`src/rtl/core_pkg.sv`:
```
// Shared core definitions: stack-pointer update opcodes and reset value.
package core_pkg;

    localparam logic [2:0] SP_HOLD   = 3'b000;
    localparam logic [2:0] SP_DEC1   = 3'b001;
    localparam logic [2:0] SP_DEC2   = 3'b010;
    localparam logic [2:0] SP_INC1   = 3'b011;
    localparam logic [2:0] SP_INC2   = 3'b100;
    localparam logic [2:0] SP_INC4   = 3'b101;
    localparam logic [2:0] SP_DEC4   = 3'b110;
    localparam logic [2:0] SP_RELOAD = 3'b111;

    localparam logic [31:0] SP_INIT_DEFAULT = 32'h000F_FFFF;

endpackage

```
`src/rtl/stack_pointer.sv`:
```
// Downward-growing stack pointer register.
// One update per clock, selected by Control_Mux.
module stack_pointer
    import core_pkg::*;
#(
    parameter int               WIDTH   = 32,
    parameter logic [WIDTH-1:0] SP_INIT = WIDTH'(SP_INIT_DEFAULT)
) (
    input  logic             clk,
    input  logic             Rst,
    input  logic [2:0]       Control_Mux,
    output logic [WIDTH-1:0] Output_Signal
);

    localparam logic [WIDTH-1:0] ONE  = WIDTH'(1);
    localparam logic [WIDTH-1:0] TWO  = WIDTH'(2);
    localparam logic [WIDTH-1:0] FOUR = WIDTH'(4);

    logic [WIDTH-1:0] sp_q;
    logic [WIDTH-1:0] sp_d;

    // Wrapping is intentional: no flags, no saturation.
    always_comb begin
        sp_d = sp_q;
        case (Control_Mux)
            SP_HOLD:   sp_d = sp_q;
            SP_DEC1:   sp_d = sp_q - ONE;
            SP_DEC2:   sp_d = sp_q - TWO;
            SP_INC1:   sp_d = sp_q + ONE;
            SP_INC2:   sp_d = sp_q + TWO;
            SP_INC4:   sp_d = sp_q + FOUR;
            SP_DEC4:   sp_d = sp_q - FOUR;
            SP_RELOAD: sp_d = SP_INIT;
            default:   sp_d = sp_q;
        endcase
    end

    always_ff @(posedge clk) begin
        if (Rst) begin
            sp_q <= SP_INIT;
        end else begin
            sp_q <= sp_d;
        end
    end

    assign Output_Signal = sp_q;

endmodule

```
`config.mk`:
```
export PLATFORM = asap7
export DESIGN_NAME = stack_pointer
export DESIGN_NICKNAME = d
export VERILOG_FILES = /design/src/rtl/core_pkg.sv /design/src/rtl/stack_pointer.sv
export SDC_FILE = /design/constraint.sdc
export NUM_CORES = 1
export LEC_CHECK = 0
export ABC_AREA = 1
export BUFFER_PORTS_ARGS = -buffer_cell BUFx3_ASAP7_75t_R
export CAP_MARGIN = 20
export CORE_MARGIN = 1
export CORE_UTILIZATION = 60
export CORNER = BC
export CTS_CLUSTER_DIAMETER = 5
export DETAILED_ROUTE_END_ITERATION = 16
export HOLD_SLACK_MARGIN = 8.0
export PLACE_DENSITY = 0.86
export SLEW_MARGIN = 25
export SYNTH_ARGS = -nofsm -noshare
export SYNTH_HDL_FRONTEND = slang
export SYNTH_SLANG_ARGS = --single-unit
```
`constraint.sdc`:
```
# times in ps, capacitances in fF
create_clock -name clk -period 767 [get_ports clk]
set_clock_uncertainty 20 [all_clocks]
set_input_delay 76.7 -clock clk [delete_from_list [all_inputs] [get_ports clk]]
set_output_delay 76.7 -clock clk [all_outputs]
set_load 3 [all_outputs]
```
==> results of run 1 <==
-- worst max path at each step --
stage	from	end
floorplan	Control_Mux[1]	Output_Signal[24]
global placement	Control_Mux[2]	Output_Signal[31]
detailed placement	Control_Mux[2]	Output_Signal[31]
CTS	Control_Mux[2]	Output_Signal[31]
global route	Control_Mux[2]	Output_Signal[31]
finish	Control_Mux[2]	Output_Signal[31]
-- worst max-delay path, cell delays in order --
cell and delay, ps:
BUFx3_ASAP7_75t_R 18, INVx2_ASAP7_75t_R 12, NOR2x1_ASAP7_75t_R 14, NAND2x2_ASAP7_75t_R 78
INVx1_ASAP7_75t_R 77, OAI21x1_ASAP7_75t_R 34, NAND2x1_ASAP7_75t_R 13, OAI21x1_ASAP7_75t_R 19
NAND3x1_ASAP7_75t_R 10, NAND2x1_ASAP7_75t_R 24, NAND2x1_ASAP7_75t_R 15, AO21x1_ASAP7_75t_R 20
AOI21x1_ASAP7_75t_R 10, NOR2x1_ASAP7_75t_R 15, AOI21x1_ASAP7_75t_R 10
-- final cells by class --
| cell class | count | share of cell area [%] |
|---|---|---|
| Clock buffer | 7 | 0.579 |
| Inverter | 148 | 4.68 |
| Multi-Input combinational cell | 1060 | 83.6 |
| Sequential cell | 32 | 6.62 |
| Tap cell | 112 | 2.32 |
| Timing Repair Buffer | 36 | 2.23 |
-- placed cells by master (no fill, tap or decap), types with 2 or more instances in the layout --
cell                  synthesis  layout
AND2x2_ASAP7_75t_R           56      56
AND3x1_ASAP7_75t_R           19      19
AND4x1_ASAP7_75t_R            3       3
AO21x1_ASAP7_75t_R          111     111
AOI211x1_ASAP7_75t_R          4       4
AOI21x1_ASAP7_75t_R         130     130
BUFx3_ASAP7_75t_R            12      36
BUFx4_ASAP7_75t_R             0       5
DFFHQNx1_ASAP7_75t_R         32      32
FAx1_ASAP7_75t_R              3       3
INVx1_ASAP7_75t_R           141     141
INVx2_ASAP7_75t_R             6       6
NAND2x1_ASAP7_75t_R         159     159
NAND2x2_ASAP7_75t_R           4       4
NAND3x1_ASAP7_75t_R          20      20
NOR2x1_ASAP7_75t_R          136     136
NOR2x2_ASAP7_75t_R            5       5
NOR3x1_ASAP7_75t_R           19      19
OA211x2_ASAP7_75t_R           4       4
OA21x2_ASAP7_75t_R           68      68
OAI21x1_ASAP7_75t_R         148     148
OAI22x1_ASAP7_75t_R           5       5
OR2x2_ASAP7_75t_R             9       9
OR3x1_ASAP7_75t_R             2       2
XOR2x1_ASAP7_75t_R            2       2
XOR2x2_ASAP7_75t_R          145     145
-- layer usage --
layer | up-vias | share of wire, % | routed length (µm)
M7 | - | 0 | 0
M3 | 907 | 52 | 1800
M5 | 5 | 2.2 | 77
M1 | 4207 | - | -
M2 | 6168 | 33 | 1160
M4 | 76 | 13 | 448
M6 | 2 | 0 | 0
-- stage by stage --
step / cell area, µm² / hold slack, ps
global placement: 140 / 36.4
detailed placement: 140 / 37.2
finish: 141 / 37.9
floorplan: 139 / 33.1
CTS: 141 / 37.6
global route: 141 / 40.7
-- cell families after synthesis --
family | after synthesis | synth area share [%]
AO/OA/AOI/OAI | 474 | 37.0
AND/OR/NAND/NOR | 434 | 29.8
buffers and inverters | 214 | 8.80
XOR/XNOR | 149 | 17.2
flip-flops | 32 | 6.70
adder cells (fa/ha/maj) | 3 | 0.439
-- power breakdown --
| part | internal (mW) | switching (mW) |
|---|---|---|
| combinational | 0.197 | 0.281 |
| clock | 0.0260 | 0.0232 |
| sequential | 0.0746 | 0.0221 |
| total | 0.298 | 0.327 |
==> load_flow_metrics.sql, run 1 <==
INSERT INTO impl_metrics (metric_group, metric, value, unit) VALUES
('worst_hold_path', 'hold_path.class', 'flip-flop to flip-flop', ''),
('layout', 'fin_util', '61.4', '%'),
('layout', 'largest_register_ffs', '32', ''),
('power', 'vdd.ir_drop.worst', '1.47', 'mV'),
('timing', 'rsz0062_at_grt', 'false', ''),
('setup_path', 'path_class', 'primary input to flip-flop', ''),
('worst_hold_path', 'hold_end', 'Output_Signal[31]', ''),
('floorplanning', 'die_area', '297', 'µm²'),
('setup_path', 'ff2ff_path_depth', '12', ''),
('layout', 'final_nets', '1291', ''),
('clock_tree', 'cts.reportedPaths.clkPinSlew', '15', 'ps'),
('yosys', 'syn_area_per_cell', '0.107', 'µm²'),
('grt', 'grt_use_m4', '2.90', '%'),
('placement', 'buffer_ports.inserted', '36', ''),
('clock_tree', 'clockBufferDepth', '2', ''),
('timing', 'timing_hold_violations_final', '0', ''),
('placement', 'gpl.final_weighted_congestion', '0.672', ''),
('timing', 'setup_viol', '0', ''),
('floorplanning', 'std_cell_core_area', '229', 'µm²'),
('setup_path', 'crit-reg2reg-launch', 'Output_Signal[1]', ''),
('clock_tree', 'tritoncts_buffer_count', '5', ''),
('layout', 'final-seq-area', '9.33', 'µm²'),
('yosys', 'netlist_instances', '1306', ''),
('setup_path', 'start_kind', 'primary input', ''),
('layout', 'final-instance-count-excl-fill', '1395', ''),
('timing', 'finalCriticalPeriod', '451', 'ps'),
('drt', 'antenna_violating_nets_post_route', '0', ''),
('floorplanning', 'die_height', '17.2', 'µm'),
('placement', 'place_hpwl', '2.86', 'mm'),
('clock_tree', 'cts-hold-fix-buffers', '0', ''),
('setup_path', 'endpoint_kind', 'flip-flop', ''),
('layout', 'multi_input_area', '118', 'µm²'),
('yosys', 'synthTopCellsByArea', 'XOR2x2_ASAP7_75t_R, OAI21x1_ASAP7_75t_R, AOI21x1_ASAP7_75t_R', ''),
('floorplanning', 'die_width', '17.2', 'µm'),
('yosys', 'top_cell_type_by_total_area_after_synthesis', 'XOR2x2_ASAP7_75t_R', ''),
('setup_path', 'reg2reg_to', 'Output_Signal[20]', ''),
('timing', 'max-slew-margin-rel', '25.9', '%'),
('layout', 'n_antenna_cell', '0', ''),
('drt', 'drt_drc_violations_left', '0', ''),
('run_status', 'outcome', 'finished clean', ''),
('grt', 'grt.total_usage', '13.9', '%'),
('drt', 'drt_pre_antenna_iters', '4', ''),
('floorplanning', 'initial_utilization', '60.7', '%'),
('yosys', 'synthMostInstantiatedCell', 'NAND2x1_ASAP7_75t_R', ''),
('drt', 'post_drt_via_cell_ratio', '8.15', ''),
('floorplanning', 'num_io_pins', '37', ''),
('timing', 'timing.setup.tns', '0', 'ps'),
('clock_tree', 'cts.repair.resized', '0', ''),
('flow_run', 'max-cap-violations', '0', ''),
('yosys', 'synth_seq_cells', '32', ''),
('drt', 'wirelength', '3.49', 'mm'),
('yosys', 'post-synth-top-area-fraction', '16.7', '%'),
('timing', 'drv_slew', '0', ''),
('clock_tree', 'buffers_inserted_during_post_cts_setup_optimization', '0', ''),
('grt', 'grt_pass1_vias', '9868', ''),
('drt', 'vias', '11365', ''),
('timing', 'timing.fmax', '2.22', 'GHz'),
('clock_tree', 'root_buffer_master', 'BUFx4_ASAP7_75t_R', ''),
('worst_hold_path', 'hold_depth', '2', ''),
('yosys', 'synth.yosys.warnings', '1', ''),
('clock_tree', 'clock-sinks', '32', ''),
('timing', 'timing.final.crit_share', '58.8', '%'),
('yosys', 'synthArstFlopShare', '0', '%'),
('yosys', 'synth.cell_area', '139', 'µm²'),
('layout', 'fillers', '1236', ''),
('power', 'finalPower', '624', 'µW'),
('worst_hold_path', 'hp-start', 'Output_Signal[31]', ''),
('yosys', 'yosys.cell_types.count', '38', ''),
('drt', 'drt_iter0_drc', '173', ''),
('yosys', 'synth_net_count', '1314', ''),
('grt', 'global_route.overflow_total', '0', '');
Power figures use the tool's default switching activity.
==> inputs of run 2 (changes only) <==
==> constraint.sdc (replaced) <==
# times in ps, capacitances in fF
create_clock -name clk -period 450 [get_ports clk]
set_clock_uncertainty 20 [all_clocks]
set_input_delay 45 -clock clk [delete_from_list [all_inputs] [get_ports clk]]
set_output_delay 45 -clock clk [all_outputs]
set_load 3 [all_outputs]
==> load_flow_metrics.sql, run 2 (same netlist as run 1, synthesis figures left out) <==
INSERT INTO impl_metrics (metric_group, metric, value, unit) VALUES
('setup_path', 'cp_data_arrival_time', '347', 'ps'),
('layout', 'final-seq-area', '9.33', 'µm²'),
('placement', 'gpl.final_weighted_congestion', '0.653', ''),
('clock_tree', 'worstSkewPairLatency', '45', 'ps'),
('clock_tree', 'cts.repair.resized', '0', ''),
('drt', 'routed_length_on_m2', '1.15', 'mm'),
('timing', 'finalCriticalPeriod', '331', 'ps'),
('drt', 'wl_m3', '1.71', 'mm'),
('layout', 'fin_area', '142', 'µm²'),
('layout', 'final_nets', '1303', ''),
('floorplanning', 'fp-row-count', '56', ''),
('clock_tree', 'tritoncts_buffer_count', '5', ''),
('setup_path', 'cpMaxStageDelayCell', 'DFFHQNx1_ASAP7_75t_R', ''),
('setup_path', 'start_kind', 'flip-flop', ''),
('drt', 'routed-wl-m4', '443', 'µm'),
('grt', 'global_route.overflow_total', '0', ''),
('run_status', 'outcome', 'finished clean', ''),
('floorplanning', 'num_io_pins', '37', ''),
('power', 'vdd.ir_drop.worst', '2.48', 'mV'),
('timing', 'drv_slew', '0', ''),
('drt', 'wirelength', '3.38', 'mm'),
('clock_tree', 'buffers_inserted_during_post_cts_setup_optimization', '0', ''),
('drt', 'wl_per_cell', '2.40', 'µm'),
('timing', 'timing.fmax', '3.02', 'GHz'),
('layout', 'n_antenna_cell', '0', ''),
('clock_tree', 'root_buffer_master', 'BUFx4_ASAP7_75t_R', ''),
('drt', 'drt_pre_antenna_iters', '4', ''),
('setup_path', 'path_max_fanout', '11', ''),
('clock_tree', 'cts-hold-fix-buffers', '0', ''),
('layout', 'syn2layout_area_growth', '1.87', '%'),
('grt', 'grt_start_max_net_pins', '28', ''),
('layout', 'fillers', '1169', ''),
('power', 'total_leakage_power', '96.6', 'nW'),
('worst_hold_path', 'hold_path.class', 'primary input to flip-flop', ''),
('setup_path', 'worstPathCellList', 'INVx1 -> NAND3x1 -> INVx1 -> OAI21x1 -> NOR2x1 -> AOI21x1 -> OAI21x1 -> AOI21x1 -> OAI21x1 -> AND2x2 -> OAI21x1 -> NOR2x1 -> AOI21x1', ''),
('grt', 'grt_pass1_vias', '9997', ''),
('drt', 'drt_drc_violations_left', '0', ''),
('layout', 'largest_register_ffs', '32', ''),
('layout', 'final_common_cell', 'NAND2x1_ASAP7_75t_R', ''),
('floorplanning', 'die_height', '17.2', 'µm'),
('clock_tree', 'tritoncts', 'built', ''),
('setup_path', 'critical_path_required', '466', 'ps'),
('floorplanning', 'initial_utilization', '60.7', '%'),
('layout', 'final_cell_mix', 'NAND2x1_ASAP7_75t_R, OAI21x1_ASAP7_75t_R, XOR2x2_ASAP7_75t_R, INVx1_ASAP7_75t_R, NOR2x1_ASAP7_75t_R', ''),
('setup_path', 'slowest_delay', '74', 'ps'),
('timing', 'timing_hold_violations_final', '0', ''),
('clock_tree', 'cts_htree_levels', '2', ''),
('timing', 'timing.final.crit_share', '73.7', '%'),
('drt', 'antenna_violating_nets_post_route', '0', ''),
('layout', 'drive_gt1_share', '27.5', '%'),
('drt', 'vias', '11139', ''),
('clock_tree', 'cts.reportedPaths.clkPinSlew', '19', 'ps'),
('grt', 'grt.total_usage', '13.6', '%'),
('timing', 'max-slew-margin-rel', '52.4', '%'),
('setup_path', 'path_class', 'flip-flop to flip-flop', ''),
('clock_tree', 'clockBufferDepth', '2', ''),
('floorplanning', 'die_width', '17.2', 'µm'),
('drt', 'post_drt_via_cell_ratio', '7.91', ''),
('timing', 'timing.setup.tns', '0', 'ps'),
('power', 'p_per_area', '7420', 'nW/µm²'),
('setup_path', 'endpoint_kind', 'flip-flop', ''),
('timing', 'rsz0062_at_grt', 'false', ''),
('placement', 'buffer_ports.inserted', '36', ''),
('setup_path', 'path_buf_inv', '2', ''),
('timing', 'tightest_slew', '152', 'ps'),
('drt', 'drt_iter0_drc', '186', ''),
('placement', 'dpl_cell_area', '141', 'µm²'),
('setup_path', 'regToRegSetupSlack', '119', 'ps'),
('flow_run', 'max-cap-violations', '0', ''),
('timing', 'setup_viol', '0', ''),
('clock_tree', 'clock-sinks', '32', ''),
('setup_path', 'timing.critical_path.max_delay_family', 'compound AO/OA/AOI/OAI gates', ''),
('grt', 'grt_pass1_wl', '5.22', 'mm'),
('setup_path', 'cpMostUsedCell', 'OAI21x1_ASAP7_75t_R', ''),
('floorplanning', 'std_cell_core_area', '229', 'µm²'),
('placement', 'place_hpwl', '2.86', 'mm'),
('floorplanning', 'die_area', '297', 'µm²'),
('layout', 'multi_input_area', '118', 'µm²');
run 2: final cells by class:
class | instances | share of cell area, %
multi-input cells | 1060 | 83.0
flip-flops and latches | 32 | 6.57
inverters | 148 | 4.64
repair buffers | 48 | 2.96
well taps | 112 | 2.30
clock buffers | 7 | 0.524
clock inverters | 1 | 0.0514
run 2: power breakdown:
| part | internal, mW | total (mW) | leakage [nW] | switching [mW] |
|---|---|---|---|---|
| Combinational | 0.329 | 0.806 | 91.4 | 0.477 |
| Clock | 0.0385 | 0.0839 | 0.603 | 0.0455 |
| Sequential | 0.127 | 0.164 | 4.65 | 0.0367 |
| Total | 0.495 | 1.05 | 96.6 | 0.559 |
run 2: final timing paths:
check / depth (start not counted) / startpoint / endpoint
setup reg to reg: 13 / Output_Signal[2] / Output_Signal[29]
setup / recovery: 13 / Output_Signal[2] / Output_Signal[29]
hold / removal: 2 / Rst / Output_Signal[5]
hold reg to reg: 2 / Output_Signal[31] / Output_Signal[31]
run 2: metrics by stage:
| stage | setup slack (ps) | power (mW) | util (%) | cells | hold slack, ps |
|---|---|---|---|---|---|
| 6_report | 119 | 1.05 | 61.9 | 1408 | 8.92 |
| 5_1_grt | 109 | 1.08 | 61.9 | 1408 | 11.0 |
| 4_1_cts | 125 | 1.05 | 61.9 | 1408 | 9.32 |
| 3_5_place_dp | 76.0 | 0.965 | 61.5 | 1400 | 38.2 |
| 3_3_place_gp | 80.3 | 0.957 | 61.5 | 1400 | 37.9 |
| 2_1_floorplan | 104 | 0.881 | - | 1306 | 29.8 |
run 2: routing by layer:
| metal | vias to the layer above | global-route usage [%] | part of all wire, % |
|---|---|---|---|
| M7 | - | 0 | 0 |
| M6 | 0 | 0 | 0.030 |
| M5 | 2 | 2.30 | 2.4 |
| M4 | 67 | 2.95 | 13 |
| M3 | 847 | 28.6 | 50 |
| M2 | 5991 | 31.6 | 34 |
| M1 | 4232 | - | - |
==> inputs of run 3 (changes only) <==
==> constraint.sdc (replaced) <==
# times in ps, capacitances in fF
create_clock -name clk -period 310 [get_ports clk]
set_clock_uncertainty 20 [all_clocks]
set_input_delay 31 -clock clk [delete_from_list [all_inputs] [get_ports clk]]
set_output_delay 31 -clock clk [all_outputs]
set_load 3 [all_outputs]
==> load_flow_metrics.sql, run 3 (same netlist as run 1, synthesis figures left out) <==
INSERT INTO impl_metrics (metric_group, metric, value, unit) VALUES
('timing', 'tightest_slew', '139', 'ps'),
('setup_path', 'critical_path_required', '326', 'ps'),
('worst_hold_path', 'hold_path.class', 'primary input to flip-flop', ''),
('placement', 'buffer_ports.inserted', '36', ''),
('floorplanning', 'die_height', '17.2', 'µm'),
('layout', 'final_common_cell', 'NAND2x1_ASAP7_75t_R', ''),
('layout', 'syn2layout_area_growth', '9.44', '%'),
('power', 'power_switching', '827', 'µW'),
('drt', 'top_layer_used', 'M5', ''),
('setup_path', 'cp_data_arrival_time', '312', 'ps'),
('layout', 'final-instance-count-excl-fill', '1519', ''),
('drt', 'wirelength', '3.50', 'mm'),
('placement', 'gpl.final_weighted_congestion', '0.633', ''),
('grt', 'global_route.overflow_total', '0', ''),
('power', 'internal_power', '803', 'µW'),
('power', 'p_per_area', '10700', 'nW/µm²'),
('layout', 'fillers', '1152', ''),
('clock_tree', 'worstSkewPairLatency', '43', 'ps'),
('drt', 'drt_drc_violations_left', '0', ''),
('layout', 'fin_area', '153', 'µm²'),
('floorplanning', 'die_width', '17.2', 'µm'),
('clock_tree', 'cts_htree_levels', '2', ''),
('timing', 'hold_slack_final', '7.85', 'ps'),
('drt', 'vias', '11799', ''),
('setup_path', 'endpoint_kind', 'flip-flop', ''),
('power', 'vdd.ir_drop.worst', '3.39', 'mV'),
('timing', 'drv_slew', '0', ''),
('power', 'power.switching_fraction', '50.7', '%'),
('layout', 'fin_util', '66.5', '%'),
('layout', 'final_cell_mix', 'NAND2x1_ASAP7_75t_R, OAI21x1_ASAP7_75t_R, XOR2x2_ASAP7_75t_R, BUFx3_ASAP7_75t_R, INVx1_ASAP7_75t_R', ''),
('clock_tree', 'tritoncts_buffer_count', '5', ''),
('drt', 'routed-wl-m4', '449', 'µm'),
('placement', 'dp.cells', '1509', ''),
('layout', 'final_nets', '1415', ''),
('clock_tree', 'tritoncts', 'built', ''),
('floorplanning', 'die_area', '297', 'µm²'),
('timing', 'timing.setup.tns', '0', 'ps'),
('drt', 'drt_iter0_drc', '213', ''),
('grt', 'grt_start_max_net_pins', '32', ''),
('timing', 'timing.final.crit_share', '95.5', '%'),
('layout', 'largest_register_ffs', '32', ''),
('drt', 'wl_per_cell', '2.30', 'µm'),
('clock_tree', 'clockBufferDepth', '2', ''),
('drt', 'wl_m3', '1.80', 'mm'),
('timing', 'rsz0062_at_grt', 'false', ''),
('clock_tree', 'root_buffer_master', 'BUFx4_ASAP7_75t_R', ''),
('drt', 'antenna_violating_nets_post_route', '0', ''),
('grt', 'grt_pass1_vias', '10446', ''),
('run_status', 'outcome', 'finished clean', ''),
('placement', 'place_hpwl', '2.98', 'mm'),
('floorplanning', 'fp-row-count', '56', ''),
('floorplanning', 'num_io_pins', '37', ''),
('placement', 'dpl_cell_area', '151', 'µm²'),
('grt', 'grt_pass1_wl', '5.39', 'mm'),
('clock_tree', 'cts.reportedPaths.clkPinSlew', '17', 'ps'),
('drt', 'post_drt_via_cell_ratio', '7.77', ''),
('flow_run', 'max-cap-violations', '0', ''),
('timing', 'timing_hold_violations_final', '0', ''),
('setup_path', 'path_max_fanout', '10', ''),
('timing', 'finalCriticalPeriod', '296', 'ps'),
('clock_tree', 'clock-sinks', '32', ''),
('floorplanning', 'initial_utilization', '60.7', '%'),
('setup_path', 'path_class', 'flip-flop to flip-flop', ''),
('timing', 'setup_viol', '0', ''),
('timing', 'max-slew-margin-rel', '56.5', '%'),
('timing', 'timing.fmax', '3.38', 'GHz'),
('power', 'clock_power_share', '7.7', '%'),
('power', 'power.share.combinational', '79.9', '%'),
('floorplanning', 'std_cell_core_area', '229', 'µm²'),
('layout', 'n_antenna_cell', '0', ''),
('power', 'sequentialPowerShare', '12.4', '%'),
('grt', 'grt.total_usage', '14.1', '%'),
('clock_tree', 'buffers_inserted_during_post_cts_setup_optimization', '0', ''),
('setup_path', 'start_kind', 'flip-flop', ''),
('drt', 'routed_length_on_m2', '1.17', 'mm'),
('drt', 'drt_pre_antenna_iters', '4', ''),
('power', 'total_leakage_power', '108', 'nW'),
('layout', 'drive_gt1_share', '33.3', '%');
## run 3: cell count changes in the layout (fill, tap and decap cells not counted), moves of 2 or more
cell                before  now
INVx3_ASAP7_75t_R        2    0
BUFx2_ASAP7_75t_R        0    4
BUFx6f_ASAP7_75t_R       0   13
BUFx4f_ASAP7_75t_R       2    0
BUFx3_ASAP7_75t_R       48  144
## run 3: final cells by class
| type | instances | area, µm² | share of cell area, % |
|---|---|---|---|
| inverter | 148 | 6.60 | 4.33 |
| multi-input combinational | 1060 | 118 | 77.2 |
| timing repair buffer | 160 | 14.7 | 9.65 |
| sequential | 32 | 9.35 | 6.13 |
| clock buffer | 7 | 0.816 | 0.535 |
| tap | 112 | 3.27 | 2.14 |
## run 3: repair_timing
| item | CTS | global route |
|---|---|---|
| hold buffers | 3 | 0 |
| resized for setup | 0 | 1 |
| endpoints found under the setup margin | 0 | 5 |
| endpoints found under the hold margin | 15 | 0 |
## run 3: path summary, 6_finish.rpt
| check | from | cells after the start | slack, ps | endpoint |
|---|---|---|---|---|
| worst min-delay path | Rst | 4 | 8 | Output_Signal[23] |
| worst min register to register | Output_Signal[20] | 2 | 32 | Output_Signal[20] |
| worst max register to register | Output_Signal[2] | 12 | 14 | Output_Signal[31] |
| worst max-delay path | Output_Signal[2] | 12 | 14 | Output_Signal[31] |
## run 3: power groups by stage
stage                     clock network (mW)  logic (mW)  registers (mW)
after global placement                     0        1.27           0.207
after CTS                              0.124        1.29           0.203
after floorplan                            0        1.08           0.197
after global routing                   0.129        1.34           0.204
final                                  0.126        1.30           0.203
after detailed placement                   0        1.29           0.208
## run 3: layer usage
| layer | GRT usage, % | up-vias |
|---|---|---|
| M4 | 2.22 | 68 |
| M6 | 0 | 0 |
| M2 | 32.3 | 6392 |
| M3 | 31.0 | 882 |
| M7 | 0 | - |
| M1 | - | 4457 |
| M5 | 2.04 | 0 |
## run 3: metrics by stage
step	power [mW]	worst slack, ps
3_3_place_gp	1.48	-0.145
3_5_place_dp	1.50	-3.30
5_1_grt	1.68	8.55
6_report	1.63	13.8
4_1_cts	1.62	8.09
2_1_floorplan	1.28	-4.76
## run 3: critical path, stage by stage, from the launching register on
cell	delay (ps)
DFFHQNx2_ASAP7_75t_R	59
INVx1_ASAP7_75t_R	30
NAND3x1_ASAP7_75t_R	26
INVx1_ASAP7_75t_R	10
OAI21x1_ASAP7_75t_R	21
NOR2x1_ASAP7_75t_R	20
OAI21x1_ASAP7_75t_R	23
NAND2x1_ASAP7_75t_R	19
NAND2x1_ASAP7_75t_R	17
NAND3x1_ASAP7_75t_R	9
AOI21x1_ASAP7_75t_R	11
NOR2x1_ASAP7_75t_R	11
AOI21x1_ASAP7_75t_R	9
